==> src/rtl/puf_pkg.sv <==
// Shared types, constants and helper functions for the arbiter PUF model.
package puf_pkg;

  localparam logic [31:0] GOLDEN = 32'h9E3779B9;
  localparam int          WW     = 8;

  typedef enum logic {
    ST_IDLE = 1'b0,
    ST_BUSY = 1'b1
  } puf_state_t;

  function automatic logic [31:0] xorshift32(input logic [31:0] s);
    logic [31:0] x;
    x = s;
    x = x ^ (x << 13);
    x = x ^ (x >> 17);
    x = x ^ (x << 5);
    return x;
  endfunction

  // Wide enough that n stages of 8-bit weights can never overflow.
  function automatic int acc_width(input int n);
    return WW + $clog2(n) + 1;
  endfunction

  function automatic int cnt_width(input int n);
    return (n > 1) ? $clog2(n) : 1;
  endfunction

endpackage

==> src/rtl/test_if.sv <==
// Launch/challenge/response bundle of the arbiter PUF.
// Protocol: a 0->1 on in while state==ST_IDLE launches; sel is sampled on that
// edge; out is updated N edges later and held; state==ST_BUSY while evaluating.
interface test_if #(parameter int N = 128);
  logic                in;
  logic [N-1:0]        sel;
  logic                out;
  puf_pkg::puf_state_t state;

  modport master (output in, sel, input out, state);
  modport slave  (input in, sel, output out, state);
endinterface

==> src/rtl/puf_weight_gen.sv <==
// Combinational per-stage delay weights derived from the instance seed.
module puf_weight_gen
  import puf_pkg::*;
#(
  parameter int          CW   = 7,
  parameter logic [31:0] SEED = 32'hACE12024
) (
  input  logic [CW-1:0]        k,
  output logic signed [WW-1:0] ws,
  output logic signed [WW-1:0] wc
);

  logic [31:0] x;
  logic        unused_hi;

  always_comb begin
    x = xorshift32(SEED ^ (32'(k) * GOLDEN));
  end

  assign ws        = x[7:0];
  assign wc        = x[15:8];
  assign unused_hi = ^x[31:16];

endmodule

==> src/rtl/test.sv <==
// N-stage arbiter PUF: one switch stage per clock, arbiter resolves the sign of
// the accumulated delay difference into a held response bit.
module test
  import puf_pkg::*;
#(
  parameter int          N    = 128,
  parameter logic [31:0] SEED = 32'hACE12024
) (
  input  logic clk,
  input  logic reset,
  test_if.slave bus
);

  localparam int AW = acc_width(N);
  localparam int CW = cnt_width(N);

  logic                  in_q;
  logic [N-1:0]          chal_q;
  logic [CW-1:0]         cnt;
  logic signed [AW-1:0]  d;
  logic signed [AW-1:0]  d_next;
  logic signed [WW-1:0]  ws;
  logic signed [WW-1:0]  wc;
  puf_state_t            state_q;
  puf_state_t            state_d;
  logic                  launch;
  logic                  last;

  puf_weight_gen #(
    .CW   (CW),
    .SEED (SEED)
  ) u_wgen (
    .k  (cnt),
    .ws (ws),
    .wc (wc)
  );

  assign launch    = bus.in && !in_q;
  assign last      = (cnt == CW'(N - 1));
  assign bus.state = state_q;

  // Cross stage swaps the two racing paths, which negates the difference so far.
  always_comb begin
    d_next = chal_q[cnt] ? (-d + AW'(wc)) : (d + AW'(ws));
  end

  always_comb begin
    state_d = state_q;
    case (state_q)
      ST_IDLE: if (launch) state_d = ST_BUSY;
      ST_BUSY: if (last)   state_d = ST_IDLE;
      default:             state_d = ST_IDLE;
    endcase
  end

  always_ff @(posedge clk or negedge reset) begin
    if (!reset) begin
      state_q <= ST_IDLE;
    end else begin
      state_q <= state_d;
    end
  end

  always_ff @(posedge clk or negedge reset) begin
    if (!reset) begin
      in_q    <= 1'b0;
      chal_q  <= '0;
      cnt     <= '0;
      d       <= '0;
      bus.out <= 1'b0;
    end else begin
      in_q <= bus.in;
      if (state_q == ST_IDLE) begin
        if (launch) begin
          chal_q <= bus.sel;
          cnt    <= '0;
          d      <= '0;
        end
      end else begin
        d   <= d_next;
        cnt <= cnt + CW'(1);
        // A tie resolves to 0.
        if (last) bus.out <= (d_next > 0);
      end
    end
  end

endmodule

==> src/flat_wrapper.sv <==
// flat-port wrapper written by rule: the top's interface ports become plain ports
module test_flat import puf_pkg::*;
#(
  parameter int          N    = 128,
  parameter logic [31:0] SEED = 32'hACE12024
)
  (clk, reset, bus_in, bus_sel, bus_out, bus_state);
  test_if #(.N(N)) bus_i ();
  input  logic clk;
  input  logic reset;
  input wire logic [$bits(bus_i.in)-1:0] bus_in;
  input wire logic [$bits(bus_i.sel)-1:0] bus_sel;
  output wire logic [$bits(bus_i.out)-1:0] bus_out;
  output wire logic [$bits(bus_i.state)-1:0] bus_state;
  assign bus_i.in = bus_in;
  assign bus_i.sel = bus_sel;
  assign bus_out = bus_i.out;
  assign bus_state = bus_i.state;
  test #(.N(N), .SEED(SEED)) u_core (.clk(clk), .reset(reset), .bus(bus_i));
endmodule
==> config.mk <==
export PLATFORM = asap7
export DESIGN_NAME = test_flat
export DESIGN_NICKNAME = d
export VERILOG_FILES = /design/src/rtl/puf_pkg.sv /design/src/rtl/test_if.sv /design/src/rtl/puf_weight_gen.sv /design/src/rtl/test.sv /design/src/flat_wrapper.sv
export SDC_FILE = /design/constraint.sdc
export NUM_CORES = 1
export LEC_CHECK = 0
export CORE_ASPECT_RATIO = 0.75
export CORE_MARGIN = 2.5
export CORE_UTILIZATION = 40
export CORNER = TC
export DETAILED_ROUTE_END_ITERATION = 16
export DONT_BUFFER_PORTS = 1
export GPL_TIMING_DRIVEN = 0
export PLACE_DENSITY_LB_ADDON = 0.2
export SYNTH_ARGS = -nofsm -noshare
export SYNTH_HDL_FRONTEND = slang
export SYNTH_HIERARCHICAL = 1
export SYNTH_MINIMUM_KEEP_SIZE = 0
export SYNTH_SLANG_ARGS = --single-unit
export TNS_END_PERCENT = 20
==> constraint.sdc <==
# times in ps, capacitances in fF
create_clock -name clk -period 3860 [get_ports clk]
set_clock_uncertainty 10 [all_clocks]
set_input_delay 579 -clock clk [delete_from_list [all_inputs] [get_ports clk]]
set_output_delay 579 -clock clk [all_outputs]
set_load 1 [all_outputs]
==> asap7_excerpts/config.mk <==
# Excerpt of asap7/config.mk
# A value set with ?= is a default, which the design's own settings replace.
export DONT_USE_CELLS          = *x1p*_ASAP7* *xp*_ASAP7*
export DONT_USE_CELLS          += SDF* ICG*
export IO_PLACER_H             ?= M4
export IO_PLACER_V             ?= M5
export PLACE_DENSITY ?= 0.60
export MIN_ROUTING_LAYER       ?= M2
export MIN_CLK_ROUTING_LAYER   ?= M4
export MAX_ROUTING_LAYER       ?= M7
==> asap7_excerpts/tech.lef <==
# Excerpt of asap7/lef/asap7_tech_1x_201209.lef
LAYER M1
  TYPE ROUTING ;
  DIRECTION VERTICAL ;
  PITCH 0.036 ;
  WIDTH 0.018 ;
END M1
LAYER M2
  TYPE ROUTING ;
  DIRECTION HORIZONTAL ;
  WIDTH 0.018 ;
  PITCH 0.045 0.036 ;
END M2
LAYER M3
  TYPE ROUTING ;
  DIRECTION VERTICAL ;
  PITCH 0.036 ;
  WIDTH 0.018 ;
END M3
LAYER M4
  TYPE ROUTING ;
  DIRECTION HORIZONTAL ;
  PITCH 0.048 ;
  WIDTH 0.024 ;
END M4
LAYER M5
  TYPE ROUTING ;
  DIRECTION VERTICAL ;
  PITCH 0.048 ;
  WIDTH 0.024 ;
END M5
LAYER M6
  TYPE ROUTING ;
  DIRECTION HORIZONTAL ;
  PITCH 0.064 ;
  WIDTH 0.032 ;
END M6
LAYER M7
  TYPE ROUTING ;
  DIRECTION VERTICAL ;
  PITCH 0.064 ;
  WIDTH 0.032 ;
  TYPE ROUTING ;
  DIRECTION VERTICAL ;
END M7
# Excerpt of asap7/lef/asap7sc7p5t_28_R_1x_220121a.lef
SITE asap7sc7p5t
  CLASS CORE ;
  SIZE 0.054 BY 0.270 ;
END asap7sc7p5t
==> asap7_excerpts/setRC.tcl <==
# Excerpt of asap7/setRC.tcl
# Resistance in kohm and capacitance in fF, per um of wire. Final timing uses extracted values instead.
set_layer_rc -layer M2 -resistance 4.62311E-02 -capacitance 1.84542E-01
set_layer_rc -layer M3 -resistance 3.63251E-02 -capacitance 1.53955E-01
set_layer_rc -layer M4 -resistance 2.03083E-02 -capacitance 1.89434E-01
set_layer_rc -layer M5 -resistance 1.93005E-02 -capacitance 1.71593E-01
set_layer_rc -layer M6 -resistance 1.18619E-02 -capacitance 1.76146E-01
set_layer_rc -layer M7 -resistance 1.25311E-02 -capacitance 1.47030E-01
set_wire_rc -signal -resistance 3.23151E-02 -capacitance 1.73323E-01
set_wire_rc -clock -resistance 5.13971E-02 -capacitance 1.44549E-01
==> asap7_excerpts/cells.lib <==
/* Excerpt of the cell library that the flow read, with its values unchanged. Cells: for some kinds
   of gate, the type with the most total area after synthesis (run 1). Some cells of the worst setup
   path after layout (run 1) are included. Delay tables are given for some arcs of that path. Where
   several tables fit an arc's edges, the slowest sets its delay; tables that set no delay on this
   path are left out. Further tables are examples, with their first few index points only. Units and
   nominal conditions, the same in each file, are given once. Everything else is left out. */
/* asap7/lib/NLDM/asap7sc7p5t_AO_RVT_TT_nldm_211120.lib.gz */
library (asap7sc7p5t_AO_RVT_TT_nldm_211120) {
  delay_model : table_lookup;
  capacitive_load_unit (1,ff);
  leakage_power_unit : "1pW";
  time_unit : "1ps";
  voltage_unit : "1V";
  nom_temperature : 25;
  nom_voltage : 0.7;
  operating_conditions (PVT_0P7V_25C) {
    process : 1;
    temperature : 25;
    voltage : 0.7;
  }
  cell (AO21x1_ASAP7_75t_R) {
    area : 0.08748;
    leakage_power () {
      value : 121.333;
    }
    pin (Y) {
      direction : output;
      function : "(A1 * A2) + (B)";
    }
    pin (A1) {
      direction : input;
      capacitance : 0.556025;
      rise_capacitance : 0.556025;
      fall_capacitance : 0.547479;
    }
    pin (A2) {
      direction : input;
      capacitance : 0.57002;
      rise_capacitance : 0.57002;
      fall_capacitance : 0.56961;
    }
    pin (B) {
      direction : input;
      capacitance : 0.570737;
      rise_capacitance : 0.56451;
      fall_capacitance : 0.570737;
    }
  }
}
/* asap7/lib/NLDM/asap7sc7p5t_SEQ_RVT_TT_nldm_220123.lib */
library (asap7sc7p5t_SEQ_RVT_TT_nldm_220123) {
  power_lut_template (passive_power_template_7x1) {
    variable_1 : input_transition_time;
  }
  cell (DFFASRHQNx1_ASAP7_75t_R) {
    area : 0.37908;
    leakage_power () {
      value : 288.555;
    }
    pin (QN) {
      direction : output;
      function : "IQN";
    }
    pin (CLK) {
      direction : input;
      capacitance : 0.462899;
      rise_capacitance : 0.462899;
      fall_capacitance : 0.461096;
      internal_power () {
        when : "(!D * !RESETN * !SETN * !QN)";
        rise_power (passive_power_template_7x1) {
          index_1 ("5, 10");
          values ( \
            "0.267014, 0.264108" \
          );
        }
      }
    }
    pin (D) {
      direction : input;
      capacitance : 0.561679;
      rise_capacitance : 0.561679;
      fall_capacitance : 0.558755;
    }
    pin (RESETN) {
      direction : input;
      capacitance : 0.73979;
      rise_capacitance : 0.73979;
      fall_capacitance : 0.737324;
    }
    pin (SETN) {
      direction : input;
      capacitance : 1.07945;
      rise_capacitance : 1.07724;
      fall_capacitance : 1.07945;
    }
    ff (IQN,IQNN) {
      clear : "!SETN";
      clocked_on : "CLK";
      next_state : "!D";
      preset : "!RESETN";
    }
  }
}
/* asap7/lib/NLDM/asap7sc7p5t_SIMPLE_RVT_TT_nldm_211120.lib.gz */
library (asap7sc7p5t_SIMPLE_RVT_TT_nldm_211120) {
  lu_table_template (delay_template_7x7_x1) {
    variable_1 : input_net_transition;
    variable_2 : total_output_net_capacitance;
  }
  cell (AND2x2_ASAP7_75t_R) {
    area : 0.08748;
    leakage_power () {
      value : 149.786;
    }
    pin (Y) {
      direction : output;
      function : "(A * B)";
    }
    pin (A) {
      direction : input;
      capacitance : 0.483326;
      rise_capacitance : 0.483326;
      fall_capacitance : 0.470103;
    }
    pin (B) {
      direction : input;
      capacitance : 0.526322;
      rise_capacitance : 0.526025;
      fall_capacitance : 0.526322;
    }
  }
  cell (MAJx2_ASAP7_75t_R) {
    area : 0.13122;
    pin (Y) {
      direction : output;
      function : "(A * B) + (A * C) + (B * C)";
      timing () {
        related_pin : "B";
        timing_sense : positive_unate;
        timing_type : combinational;
        when : "(A * !C)";
        cell_fall (delay_template_7x7_x1) {
          index_1 ("5, 10, 20, 40, 80, 160, 320");
          index_2 ("1.44, 2.88, 5.76, 11.52, 23.04, 46.08, 92.16");
          values ( \
            "28.8012, 32.3722, 38.2304, 48.3597, 67.5584, 105.135, 180.115", \
            "30.0262, 33.5623, 39.4097, 49.5988, 68.7422, 106.355, 181.335", \
            "32.8872, 36.4411, 42.274, 52.4747, 71.6122, 109.257, 184.234", \
            "39.22, 42.7396, 48.5656, 58.7827, 77.9206, 115.553, 190.526", \
            "49.059, 52.7693, 58.7839, 69.1633, 88.3922, 126.053, 201.016", \
            "62.7724, 66.7788, 72.9713, 83.4995, 102.873, 140.833, 215.784", \
            "81.632, 86.1535, 92.906, 103.718, 123.07, 160.8, 236.176" \
          );
        }
      }
    }
    pin (A) {
      direction : input;
      capacitance : 0.597618;
      rise_capacitance : 0.597254;
      fall_capacitance : 0.597618;
    }
    pin (B) {
      direction : input;
      capacitance : 1.12771;
      rise_capacitance : 1.11877;
      fall_capacitance : 1.12771;
    }
    pin (C) {
      direction : input;
      capacitance : 0.95901;
      rise_capacitance : 0.95901;
      fall_capacitance : 0.958178;
    }
  }
  cell (NOR2x1_ASAP7_75t_R) {
    area : 0.08748;
    leakage_power () {
      value : 82.0628;
    }
    pin (Y) {
      direction : output;
      function : "(!A * !B)";
    }
    pin (A) {
      direction : input;
      capacitance : 1.00136;
      rise_capacitance : 0.963743;
      fall_capacitance : 1.00136;
    }
    pin (B) {
      direction : input;
      capacitance : 1.01718;
      rise_capacitance : 1.01718;
      fall_capacitance : 1.01471;
    }
  }
  cell (OR4x1_ASAP7_75t_R) {
    area : 0.10206;
    pin (Y) {
      direction : output;
      function : "(A) + (B) + (C) + (D)";
      timing () {
        related_pin : "A";
        timing_sense : positive_unate;
        timing_type : combinational;
        cell_fall (delay_template_7x7_x1) {
          index_1 ("5, 10, 20, 40, 80, 160, 320");
          index_2 ("0.72, 1.44, 2.88, 5.76, 11.52, 23.04, 46.08");
          values ( \
            "31.7586, 35.8419, 42.4204, 53.4668, 73.1916, 110.874, 185.607", \
            "32.5444, 36.6141, 43.2247, 54.2586, 73.9771, 111.687, 186.401", \
            "34.8746, 38.9533, 45.5377, 56.5837, 76.3293, 114.017, 188.751", \
            "40.6072, 44.657, 51.1899, 62.2446, 81.9758, 119.677, 194.4", \
            "49.3428, 53.5045, 60.4767, 71.8602, 91.7959, 129.553, 204.302", \
            "62.3564, 66.7744, 73.6248, 84.9738, 105.066, 143.264, 217.928", \
            "81.5583, 86.2878, 93.4991, 105.023, 125.225, 163.369, 238.772" \
          );
        }
      }
    }
    pin (A) {
      direction : input;
      capacitance : 0.596175;
      rise_capacitance : 0.596175;
      fall_capacitance : 0.592498;
    }
    pin (B) {
      direction : input;
      capacitance : 0.551855;
      rise_capacitance : 0.541074;
      fall_capacitance : 0.551855;
    }
    pin (C) {
      direction : input;
      capacitance : 0.547777;
      rise_capacitance : 0.537029;
      fall_capacitance : 0.547777;
    }
    pin (D) {
      direction : input;
      capacitance : 0.567232;
      rise_capacitance : 0.554792;
      fall_capacitance : 0.567232;
    }
  }
  cell (XNOR2x2_ASAP7_75t_R) {
    area : 0.16038;
    leakage_power () {
      value : 236.537;
    }
    pin (Y) {
      direction : output;
      function : "(A * B) + (!A * !B)";
    }
    pin (A) {
      direction : input;
      capacitance : 0.972655;
      rise_capacitance : 0.968393;
      fall_capacitance : 0.972655;
    }
    pin (B) {
      direction : input;
      capacitance : 0.940348;
      rise_capacitance : 0.940348;
      fall_capacitance : 0.83577;
    }
  }
}
### Word-level counts from Yosys, hierarchy flattened

Index checks and enable logic that the tools add are counted.

* RAM bits: 0
* input port bits: 131
* memories: 0
* output and inout port bits: 2
* logic and storage cells: 34
* bits in latches: 0
* flip-flop bits (word level): 154
* memory bits (read-only): 0

* divide/modulo/power cells: 0
* multiplexer cells: 10
* magnitude comparators: 2
* shifts and indexed selects: 0
* multipliers: 1
* equality and inequality tests: 1
* add/subtract/negate cells: 4
* bitwise logic cells: 5
* reduce and logical (&&, ||, !) cells: 5

Operators with widths (count)
* $mux W16: 3
* $add A16 B8 Y16: 2
* $mul A7 B32 Y32 const B: 1
* $xor A32 B32 Y32: 1
* $gt A16 B1 Y1 const B: 1
* $neg A16 Y16: 1
* $xor A16 B15 Y16: 1
* $xor A16 B16 Y16: 1
* $mux W7: 2
* $not A11 Y11: 1
* $lt A7 B8 Y1 const B: 1
* $add A7 B1 Y7 const B: 1
* $bmux W1 S7: 1
* $eq A7 B7 Y1 const B: 1
* $reduce_and A2 Y1: 2
* $mux W1: 3
* $pmux W1 S2: 1
* $reduce_bool A2 Y1: 1
* $logic_and A1 B1 Y1: 1
* $logic_not A1 Y1: 1
* $not A1 Y1: 1

### Logic depth before layout (Yosys ltp)

Gate-level depths: netlist (run 1).

* depth in word-level cells: 8
* depth in mapped cells: 36
* mapped depth without buffers: 32

### Hierarchy

The synthesis (run 1) kept the hierarchy.

By module, submodules not included
* test: cells each 992, instances 1, area an instance 139.939 um^2, seq. area each 58.378 um^2
* puf_weight_gen: cells each 529, instances 1, area an instance 63.788 um^2, seq. area each 0.000 um^2

### Worst setup path after synthesis (run 1)

OpenSTA, ideal clock, no wires.

* kind: reg2reg
* from: register u_core.cnt[3]
* to: register u_core/bus.out (netlist name)
* clock period less this slack: 1276.1 ps
* library setup time: 8.3 ps
* cell stages (with the launch flop): 33
* slack: 2583.9 ps
* arrival time: 1257.7 ps
* required time: 3841.7 ps
* path buffers: 4
* path through: DFFASRHQNx1 > BUFx3 > INVx1 > BUFx3 > BUFx3 > INVx1 > FAx1 > BUFx2 > INVx1 > AOI21x1 > FAx1 > INVx1 > FAx1 > INVx1 > AND3x1 > AO21x1 > AO22x1 > AO21x1 > XNOR2x2 > XNOR2x1 > XNOR2x1 > XNOR2x2 > INVx1 > MAJx2 > AO222x2 > NAND2x1 > XNOR2x2 > OR2x2 > AO21x1 > OA211x2 > OR5x1 > OR4x1 > OA21x2

* cells in the longest elaborated chain, start to end: 8
* elaborated cells between the ends (all ways): 13
* those cells by class: add/sub: 2; mul: 1; order compare: 1; eq/ne: 1; mux: 3; bitwise: 4; reduce/logical: 1

RTL lines
* start, declared: line test.sv:19 `logic [CW-1:0] cnt;`
* start signal, assigned: line test.sv:81 `cnt <= cnt + CW'(1);`
* $mul A7 B32 Y32 *: line puf_weight_gen.sv:17 `x = xorshift32(SEED ^ (32'(k) * GOLDEN));`
* $not A11 Y11 (no line)
* $xor A32 B32 Y32 *: line puf_pkg.sv:15 `x = x ^ (x << 13);`
* $xor A16 B15 Y16 *: line puf_pkg.sv:16 `x = x ^ (x >> 17);`
* $xor A16 B16 Y16 *: line puf_pkg.sv:17 `x = x ^ (x << 5);`
* named net u_core.wc[3]: line test.sv:23 `logic signed [WW-1:0] wc;`
* $add A16 B8 Y16 *: line test.sv:44 `d_next = chal_q[cnt] ? (-d + AW'(wc)) : (d + AW'(ws));`
* $mux W16 *: line test.sv:44
* $gt A16 B1 Y1 *: line test.sv:83 `if (last) bus.out <= (d_next > 0);`

The timed path passes the listed nets; every way through them passes the cells marked *. The select of a mux whose other input is x is not followed.
A chain may end at the register's enable or synchronous reset.

### Worst setup path in the final report (run 1)

* from: register u_core.cnt[3]
* to: register u_core/bus.out (netlist name)

* cells in the longest elaborated chain, start to end: 8
* elaborated cells between the ends (all ways): 13
* those cells by class: add/sub: 2; mul: 1; order compare: 1; eq/ne: 1; mux: 3; bitwise: 4; reduce/logical: 1

RTL lines (line)
* $mul A7 B32 Y32 *: puf_weight_gen.sv:17
* $not A11 Y11 (no line)
* $xor A32 B32 Y32 *: puf_pkg.sv:15
* $xor A16 B15 Y16 *: puf_pkg.sv:16
* $xor A16 B16 Y16 *: puf_pkg.sv:17
* named net u_core.wc[3]: test.sv:23
* $add A16 B8 Y16 *: test.sv:44
* $mux W16 *: test.sv:44
* $gt A16 B1 Y1 *: test.sv:83

Marked as above.

### Cells and area after synthesis (run 1), for the excerpt's cell types

Instances and area
* DFFASRHQNx1: count 154, area of all instances 58.378 um^2
* AO21x1: count 222, area of all instances 19.421 um^2
* XNOR2x2: count 116, area of all instances 18.604 um^2
* NOR2x1: count 155, area of all instances 13.559 um^2
* AND2x2: count 91, area of all instances 7.961 um^2
* MAJx2: count 37, area of all instances 4.855 um^2
* OR4x1: count 21, area of all instances 2.143 um^2
* types not in the excerpt (44): count 725, area of all instances 78.805 um^2
* all cells: count 1521, area of all instances 203.726 um^2

### Slew, load and delay along the final worst setup path (run 1)

Extracted parasitics: loads include the wires, and delays are computed at the effective capacitance, not at the whole load.

* kind: reg2reg
* launch clock arrival: 81.6 ps

Arcs
* DFFASRHQNx1: arc CLK->QN, edges rise->fall, input wire delay 0.0 ps, input transition 13.7 ps, load 0.66 fF, cell delay 54.8 ps, arrival at the output 136.4 ps
* BUFx3: arc A->Y, edges fall->fall, input wire delay 0.0 ps, input transition 20.2 ps, load 9.46 fF, cell delay 31.4 ps, arrival at the output 167.8 ps
* INVx1: arc A->Y, edges fall->rise, input wire delay 0.7 ps, input transition 27.8 ps, load 6.47 fF, cell delay 37.8 ps, arrival at the output 206.3 ps
* BUFx3: arc A->Y, edges rise->rise, input wire delay 0.3 ps, input transition 63.0 ps, load 12.83 fF, cell delay 45.7 ps, arrival at the output 252.3 ps
* BUFx3: arc A->Y, edges rise->rise, input wire delay 1.1 ps, input transition 43.9 ps, load 7.82 fF, cell delay 35.6 ps, arrival at the output 288.9 ps
* INVx1: arc A->Y, edges rise->fall, input wire delay 0.5 ps, input transition 28.4 ps, load 14.91 fF, cell delay 58.9 ps, arrival at the output 348.4 ps
* FAx1: arc CI->CON, edges fall->rise, input wire delay 2.9 ps, input transition 110.9 ps, load 12.04 fF, cell delay 141.8 ps, arrival at the output 493.0 ps
* FAx1: arc CON->SN, edges rise->fall, input wire delay 0.0 ps, input transition 238.5 ps, load 0.63 fF, cell delay 33.5 ps, arrival at the output 526.5 ps
* BUFx2: arc A->Y, edges fall->fall, input wire delay 0.0 ps, input transition 49.9 ps, load 9.02 fF, cell delay 45.6 ps, arrival at the output 572.2 ps
* INVx1: arc A->Y, edges fall->rise, input wire delay 1.7 ps, input transition 38.2 ps, load 4.45 fF, cell delay 33.9 ps, arrival at the output 607.8 ps
* AOI21x1: arc A1->Y, edges rise->fall, input wire delay 0.3 ps, input transition 46.9 ps, load 2.16 fF, cell delay 23.3 ps, arrival at the output 631.4 ps
* FAx1: arc B->CON, edges fall->rise, input wire delay 0.1 ps, input transition 26.7 ps, load 2.17 fF, cell delay 38.9 ps, arrival at the output 670.5 ps
* [11 not listed]
* XNOR2x2: arc B->Y, edges fall->rise, input wire delay 0.1 ps, input transition 14.1 ps, load 2.90 fF, cell delay 34.2 ps, arrival at the output 1142.4 ps
* INVx1: arc A->Y, edges rise->fall, input wire delay 0.2 ps, input transition 18.9 ps, load 2.39 fF, cell delay 16.2 ps, arrival at the output 1158.7 ps
* MAJx2: arc B->Y, edges fall->fall, input wire delay 0.2 ps, input transition 20.6 ps, load 1.17 fF, cell delay 32.4 ps, arrival at the output 1191.3 ps
* AO222x2: arc A2->Y, edges fall->fall, input wire delay 0.1 ps, input transition 11.4 ps, load 2.88 fF, cell delay 49.4 ps, arrival at the output 1240.8 ps
* NAND2x1: arc B->Y, edges fall->rise, input wire delay 0.5 ps, input transition 21.2 ps, load 6.46 fF, cell delay 36.8 ps, arrival at the output 1278.1 ps
* XNOR2x2: arc B->Y, edges rise->fall, input wire delay 1.2 ps, input transition 66.5 ps, load 1.75 fF, cell delay 46.6 ps, arrival at the output 1326.0 ps
* OR2x2: arc B->Y, edges fall->fall, input wire delay 0.2 ps, input transition 14.1 ps, load 0.73 fF, cell delay 23.7 ps, arrival at the output 1349.9 ps
* AO21x1: arc A2->Y, edges fall->fall, input wire delay 0.1 ps, input transition 9.2 ps, load 0.51 fF, cell delay 19.2 ps, arrival at the output 1369.1 ps
* OA211x2: arc C->Y, edges fall->fall, input wire delay 0.1 ps, input transition 9.4 ps, load 1.32 fF, cell delay 38.1 ps, arrival at the output 1407.3 ps
* OR5x1: arc C->Y, edges fall->fall, input wire delay 0.1 ps, input transition 14.9 ps, load 0.70 fF, cell delay 45.0 ps, arrival at the output 1452.4 ps
* OR4x1: arc A->Y, edges fall->fall, input wire delay 0.1 ps, input transition 15.7 ps, load 0.88 fF, cell delay 34.7 ps, arrival at the output 1487.2 ps
* OA21x2: arc A2->Y, edges fall->fall, input wire delay 0.1 ps, input transition 15.0 ps, load 0.74 fF, cell delay 25.0 ps, arrival at the output 1512.3 ps

* arrival time: 1512.4 ps
* required time: 3920.4 ps
* slack: 2408.1 ps

==> metrics.yaml, run 1 <==
first_pass_iters: 6
vias_per_cell: 8.11
min_path_type: "register to register"
crit_start: "u_core/cnt[3]"
ys_types: 51
r2r-start: "u_core/cnt[3]"
grt_start_max_net_pins: 155
wire_per_inst_microns: 3.00
final-setup-viol-count: 0
max-clock-path-buffers: 2
grt-busiest-layer: "M2"
cpMaxStageDelayCell: "FAx1"
drc: 0
reg2reg_depth: 32
clock_latency_ps: 86
die-area_sq_um: 762
area_growth_syn_to_layout_pct: 9.95
netlist_top_cells_area: "DFFASRHQNx1 (29%), AO21x1 (9.5%), XNOR2x2 (9.1%)"
drv_slew: 0
core_region_area_sq_um: 498
worstPathArrival_ps: 1512
min_period_over_period_pct: 37.6
drive_above_1_share_pct: 32.5
die_h_microns: 24.5
ant_nets: 0
syn_area_sq_um: 204
cts_made_buffers: 17
htreeDepth: 4
synth.largest_area_cell: "DFFASRHQNx1"
yosysTopAreaCellShare_pct: 28.7
fp-row-count: 71
grt_pass1_wl_microns: 8110
fin_nets: 1859
synth_ff_type: "DFFASRHQNx1"
first_global_vias: 12900
ys_seq_area_share_pct: 28.7
ys_ff_latch: 154
end_kind: "register"
netlist_instances: 1521
tightest_slew_ps: 239
dpl.hpwl_microns: 4440
maxCapViolCount: 0
required_ps: 3920
final.setup.tns_ps: 0
worstHoldPathCells: 1
io_pins: 133
n_fill_cell: 2537
crit_type: "register to register"
root_buffer: "BUFx8"
overflow: 0
grt_util_m2_pct: 22.3
avgSynthCellArea_sq_um: 0.134
dieWidth_microns: 31.1
dr.first_iter.drc_count: 423
start_util_pct: 40.9
wl_microns: 5650
hp-start: "u_core/d[1]"
globalplace.congestion: 0.581
ctsResizeCount: 0
timing.fmax_ghz: 0.689
vias: 15300
use_m4_pct: 3.75
ys_warn_count: 34
grtUsagem3_pct: 13.7
rsz0062_at_grt: "false"
outcome: "completed"
finalHoldViolCount: 0
cp-start-kind: "register"
cts_num_sinks: 154
track_usage_pct: 8.62
portBuffers: 0
crit_top_cell: "INVx1"
async_flop_share_pct: 100
max-slew-margin-rel_pct: 25.4
cts_setup_buffers: 0
clk_pin_slew_ps: 14
antenna_cells: 0
cts_tree: "done"
critPathMaxFanout: 11
period_needed_ps: 1452
cts_hold_buf: 0
critPathMaxStageDelay_ps: 175
## layout make-up
cell class	count	area, sq um	share of cell area [%]
Timing Repair Buffer	1	0.437	0.195
Tie cell	154	6.74	3.01
Clock buffer	18	5.38	2.40
Sequential cell	154	58.4	26.1
Clock inverter	14	2.57	1.15
Multi-Input combinational cell	1154	132	59.0
Buffer	103	8.43	3.76
Tap cell	178	5.19	2.32
Inverter	109	4.83	2.15
## state kept, by name, indices dropped and copies added, names as in the netlist
| signal | flops |
|---|---|
| u_core/chal_q | 128 |
| u_core/cnt | 7 |
| u_core/bus.state | 1 |
| u_core/bus.out | 1 |
| u_core/in_q | 1 |
| u_core/d | 16 |
## through the flow
| stage | instance area (sq um) | util, % | hold slack, ps | std cells | setup slack [ps] |
|---|---|---|---|---|---|
| after floorplan | 210 | - | 45.1 | 1674 | 2584 |
| after global placement | 216 | 43.3 | 47.2 | 1852 | 2433 |
| after detailed placement | 216 | 43.3 | 47.3 | 1852 | 2425 |
| after CTS | 224 | 44.9 | 46.9 | 1884 | 2412 |
| after global routing | 224 | 45.0 | 47.6 | 1885 | 2360 |
| final | 224 | 45.0 | 46.6 | 1885 | 2408 |
## Yosys cell counts, drive strengths merged, types with 14 or more instances
master / n
MAJ: 37
INV: 109
XOR2: 35
DFFASRHQN: 154
NOR2: 156
OR4: 22
XNOR2: 135
OA21: 44
AO221: 24
NAND2: 57
OR3: 30
AO21: 222
OA211: 30
AND2: 92
FA: 34
AND3: 57
OR2: 27
BUF: 103
AND4: 14
AO22: 19
## kinds of logic after synthesis
group | share of synthesized area (%)
other cells | 0.0215
buf+inv | 6.51
flops | 28.7
simple gates | 21.4
compound gates | 24.1
xor+xnor | 13.5
fa+ha+maj | 5.79
## critical path, delay by kind of cell (launching register included)
kind	cells	cell delay [ps]
AND/OR/NAND/NOR	5	177
adder cells (fa/ha/maj)	4	402
buffers and inverters	10	394
AO/OA/AOI/OAI	8	221
flip-flops	1	55
XOR/XNOR	5	170
## final timing paths
| kind | endpoint | slack (ps) |
|---|---|---|
| worst min-delay path | u_core/d[1] | 47 |
| worst max register to register | u_core/bus.out | 2408 |
| min in group asynchronous | u_core/d[12] | 465 |
| max in group asynchronous | u_core/chal_q[94] | 3259 |
| worst min register to register | u_core/d[1] | 47 |
| worst max-delay path | u_core/bus.out | 2408 |
## cell usage in the layout, fill, tap and decap left out, drive strengths merged
cell / Yosys / layout
AO21: 222 / 222
NOR2: 156 / 156
DFFASRHQN: 154 / 154
TIEHI: 1 / 154
XNOR2: 135 / 135
BUF: 103 / 122
INV: 109 / 118
AND2: 92 / 92
NAND2: 57 / 57
AND3: 57 / 57
OA21: 44 / 44
MAJ: 37 / 37
XOR2: 35 / 35
FA: 34 / 34
OR3: 30 / 30
OA211: 30 / 30
OR2: 27 / 27
AO221: 24 / 24
OR4: 22 / 22
AO22: 19 / 19
AND4: 14 / 14
AOI21: 13 / 13
AO31: 12 / 12
OAI21: 12 / 12
OAI22: 11 / 11
AOI211: 10 / 10
AOI22: 8 / 8
OA22: 8 / 8
NAND3: 8 / 8
AOI221: 7 / 7
AO32: 7 / 7
OR5: 6 / 6
AO211: 5 / 5
AO222: 5 / 5
CKINVDC: 0 / 5
AND5: 4 / 4
NOR3: 3 / 3
## routing by layer
layer / vias to the layer above / routed length (microns)
M7: - / 0
M5: 0 / 276
M6: 0 / 0
M3: 1180 / 2270
M2: 8666 / 2320
M4: 121 / 787
M1: 5327 / -
Power of run 1 is not shown: default switching activity piles up to over one toggle a cycle in this logic, so the estimate is an artifact.
==> inputs of run 2 (changes only) <==
clock period = 1170 ps   (was 3860 ps; I/O delays follow)
==> metrics.yaml, run 2 (synthesis gave the netlist of run 1 again) <==
cts_made_buffers: 17
wl_microns: 5700
critPathMaxFanout: 10
cp-start-kind: "register"
worstHoldPathCells: 1
hold-worst-slack_ps: 47.9
required_ps: 1231
final_area_sq_um: 230
area_growth_syn_to_layout_pct: 12.8
cpMaxStageDelayCell: "FAx1"
clock_latency_ps: 86
drive_above_1_share_pct: 35.2
drc: 0
rsz0062_at_grt: "false"
clk_pin_slew_ps: 14
reg2reg_slack_ps: 31
fin_nets: 1911
max-clock-path-buffers: 2
drv_slew: 96
crit_type: "register to register"
final-setup-viol-count: 0
core_region_area_sq_um: 498
end_kind: "register"
dpl.hpwl_microns: 4440
globalplace.congestion: 0.598
postLayoutSetupSlackWorst_ps: 31.4
finalHoldViolCount: 0
violations: "max-slew violations"
overflow: 0
largest-register: "u_core/chal_q"
wire_per_inst_microns: 2.94
vias: 15600
antenna_cells: 0
die-area_sq_um: 762
min_path_type: "register to register"
tightest_slew_ps: 396
dieWidth_microns: 31.1
timing.fmax_ghz: 0.878
max-slew-margin-rel_pct: -23.7
start_util_pct: 40.9
maxCapViolCount: 0
first_global_vias: 13200
cts_num_sinks: 154
cts_tree: "done"
min_to: "u_core/d[1]"
reg2reg_depth: 34
root_buffer: "BUFx8"
crit_top_cell: "OA21x2"
htreeDepth: 4
r2r_end: "u_core/bus.out"
fp-row-count: 71
crit_start: "u_core/cnt[1]"
vias_per_cell: 8.06
worstPathArrival_ps: 1200
die_h_microns: 24.5
r2r-start: "u_core/cnt[1]"
portBuffers: 0
largest_register_ff_count: 128
io_pins: 133
top_regs: "u_core/chal_q x128, u_core/d x16, u_core/cnt x7"
track_usage_pct: 8.67
grt_start_max_net_pins: 155
hp-start: "u_core/d[1]"
min_period_over_period_pct: 97.3
dr.first_iter.drc_count: 472
grt_pass1_wl_microns: 8220
final_cell_mix: "AO21x1 (222), NOR2x1 (155), DFFASRHQNx1 (154), TIEHIx1 (154), XNOR2x2 (116)"
period_needed_ps: 1139
critPathMaxStageDelay_ps: 87
final_common_cell: "AO21x1"
outcome: "complete, but fails checks"
ant_nets: 0
cts_hold_buf: 0
dpl_cell_area_sq_um: 217
preCtsSetupSlack_ps: -157
final.setup.tns_ps: 0
first_pass_iters: 4
[run 2: cell count changes in the layout (fill, tap and decap cells not counted), sizes merged]
| cell | change |
|---|---|
| BUF | +53 |
| CKINVDC | -2 |
| INV | +1 |
[run 2: critical path: cells and delay by family (launching register included)]
kind | cells | cell delay (ps)
and+or+nand+nor | 5 | 153
AOI/OAI and AO/OA | 10 | 243
DFF | 1 | 58
xor gates and xnor gates | 6 | 217
buffers and inverters | 8 | 193
adders and majority gates | 5 | 239
[run 2: worst max path at each step]
stage	to	slack (ps)	cells past startpoint
floorplan	u_core/bus.out	0.3	32
global route	u_core/bus.out	2	34
detailed placement	u_core/bus.out	-157	29
global placement	u_core/bus.out	-150	29
CTS	u_core/bus.out	6	32
finish	u_core/bus.out	31	34
[run 2: routing by layer]
metal / up-vias / GRT usage [%] / routed length [microns] / part of all wire [%]
M1: 5435 / - / - / -
M2: 8886 / 22.9 / 2370 / 42
M3: 1169 / 13.8 / 2280 / 40
M4: 119 / 3.51 / 788 / 14
M5: 0 / 2.72 / 254 / 4.5
M6: 0 / 0 / 0 / 0
M7: - / 0 / 0 / 0
[run 2: area by class of cell]
cell class,instances,area (sq um)
Fill cell,2553,268
Multi-Input combinational cell,1154,132
Sequential cell,154,58.4
Buffer,103,9.30
Tie cell,154,6.74
Clock buffer,19,5.58
Tap cell,178,5.19
Inverter,109,5.18
Timing Repair Buffer,53,4.97
Clock inverter,13,2.13
[run 2: metrics by stage]
stage	std cells	utilization [%]
floorplan	1674	-
global placement	1852	43.5
detailed placement	1852	43.5
CTS	1905	45.4
global route	1937	46.1
finish	1937	46.1
[run 2: timing repair]
action,4_1_cts,5_1_grt
setup buffers,21,30
pin swaps,10,24
cloned,0,1
gates resized for setup,4,12
setup endpoints to repair,11,1
Power of run 2 is left out for the same reason.
==> inputs of run 3 (changes only) <==
RECOVER_POWER = 100   (was not set)
==> metrics.yaml, run 3 (synthesis gave the netlist of run 1 again) <==
die-area_sq_um: 762
cts_num_sinks: 154
core_region_area_sq_um: 498
drive_above_1_share_pct: 35.2
htreeDepth: 4
start_util_pct: 40.9
min_period_over_period_pct: 97.3
grt_pass1_wl_microns: 8220
io_pins: 133
cpMaxStageDelayCell: "FAx1"
final_common_cell: "AO21x1"
ant_nets: 0
grt_start_max_net_pins: 155
globalplace.congestion: 0.598
drc: 0
area_growth_syn_to_layout_pct: 12.6
overflow: 0
final-setup-viol-count: 0
dpl.hpwl_microns: 4440
cp-start-kind: "register"
cpLargestDelayFamily: "compound AO/OA/AOI/OAI gates"
crit_top_cell: "OA21x2"
largest_register_ff_count: 128
drv_slew: 133
die_h_microns: 24.5
vias: 15500
hold-worst-slack_ps: 47.8
max-slew-margin-rel_pct: -99.6
portBuffers: 0
tightest_slew_ps: 639
critPathMaxFanout: 10
first_pass_iters: 4
maxCapViolCount: 1
largest-register: "u_core/chal_q"
end_kind: "register"
antenna_cells: 0
period_needed_ps: 1139
min_path_type: "register to register"
dieWidth_microns: 31.1
track_usage_pct: 8.67
fin_nets: 1911
required_ps: 1230
wl_microns: 5690
cts_hold_buf: 0
crit_type: "register to register"
wire_per_inst_microns: 2.94
finalHoldViolCount: 0
cts_tree: "done"
critPathMaxStageDelay_ps: 87
clock_latency_ps: 86
rsz0062_at_grt: "false"
timing.fmax_ghz: 0.878
first_global_vias: 13200
top_regs: "u_core/chal_q x128, u_core/d x16, u_core/cnt x7"
dr.first_iter.drc_count: 467
crit_buf_inv: 8
clk_pin_slew_ps: 14
vias_per_cell: 8.01
max-clock-path-buffers: 2
worstPathArrival_ps: 1199
root_buffer: "BUFx8"
outcome: "complete, but fails checks"
final_cell_mix: "AO21x1 (222), NOR2x1 (155), DFFASRHQNx1 (154), TIEHIx1 (154), XNOR2x2 (116)"
fp-row-count: 71
n_fill_cell: 2556
cts_made_buffers: 17
violations: "max-capacitance violations, max-slew violations"
==> run 3: cell types whose count changed in the layout (fill, tap and decap cells not counted) <==
cell,change
BUFx24,-1
BUFx2,+4
BUFx3,-3
==> run 3: worst reg2reg max path, delay by kind of cell (launching register included) <==
kind,cells,stage delay [ps]
adder cells (fa/ha/maj),5,240
flip-flops,1,58
XOR/XNOR,6,219
AO/OA/AOI/OAI,10,246
buffers and inverters,8,204
AND/OR/NAND/NOR,5,155
==> run 3: routing by layer <==
layer  wire (microns)  vias up  global-route usage (%)
M6                  0        0                       0
M4                797      125                    3.51
M3               2290     1142                    13.8
M2               2350     8815                    22.9
M7                  0        -                       0
M1                  -     5434                       -
M5                257        0                    2.72
==> run 3: layout make-up <==
class / instances / area, sq um / area share, %
plain buffers: 103 / 9.27 / 4.04
clock buffers: 19 / 5.58 / 2.43
clock inverters: 13 / 2.13 / 0.928
inverters: 109 / 5.18 / 2.26
multi-input cells: 1154 / 132 / 57.7
flip-flops and latches: 154 / 58.4 / 25.5
well taps: 178 / 5.19 / 2.26
tie cells: 154 / 6.74 / 2.94
repair buffers: 53 / 4.59 / 2.00
==> run 3: metrics by stage <==
step           setup slack (ps)  utilization, %  std cells  setup TNS [ps]  area [sq um]
2_1_floorplan             0.347               -       1674               0           211
3_3_place_gp               -150            43.5       1852            -511           217
3_5_place_dp               -157            43.5       1852            -617           217
4_1_cts                    5.68            45.4       1905               0           226
5_1_grt                    2.15            46.1       1937               0           229
6_report                   31.0            46.1       1937               0           229
==> run 3: final timing paths <==
kind / cells past startpoint / slack, ps / end / startpoint
max: 34 / 31 / u_core/bus.out / u_core/cnt[1]
min: 1 / 48 / u_core/d[1] / u_core/d[1]
max reg2reg: 34 / 31 / u_core/bus.out / u_core/cnt[1]
min reg2reg: 1 / 48 / u_core/d[1] / u_core/d[1]
max in group asynchronous: 1 / 784 / u_core/chal_q[108] / reset
min in group asynchronous: 0 / 56 / u_core/chal_q[96] / reset
==> run 3: what timing repair did <==
item                                    in CTS  in global routing
gates resized for setup                      4                 12
pin swaps                                   10                 24
setup buffers                               21                 30
endpoints found under the setup margin      11                  1
gates cloned                                 0                  1
Power of run 3 is left out for the same reason.
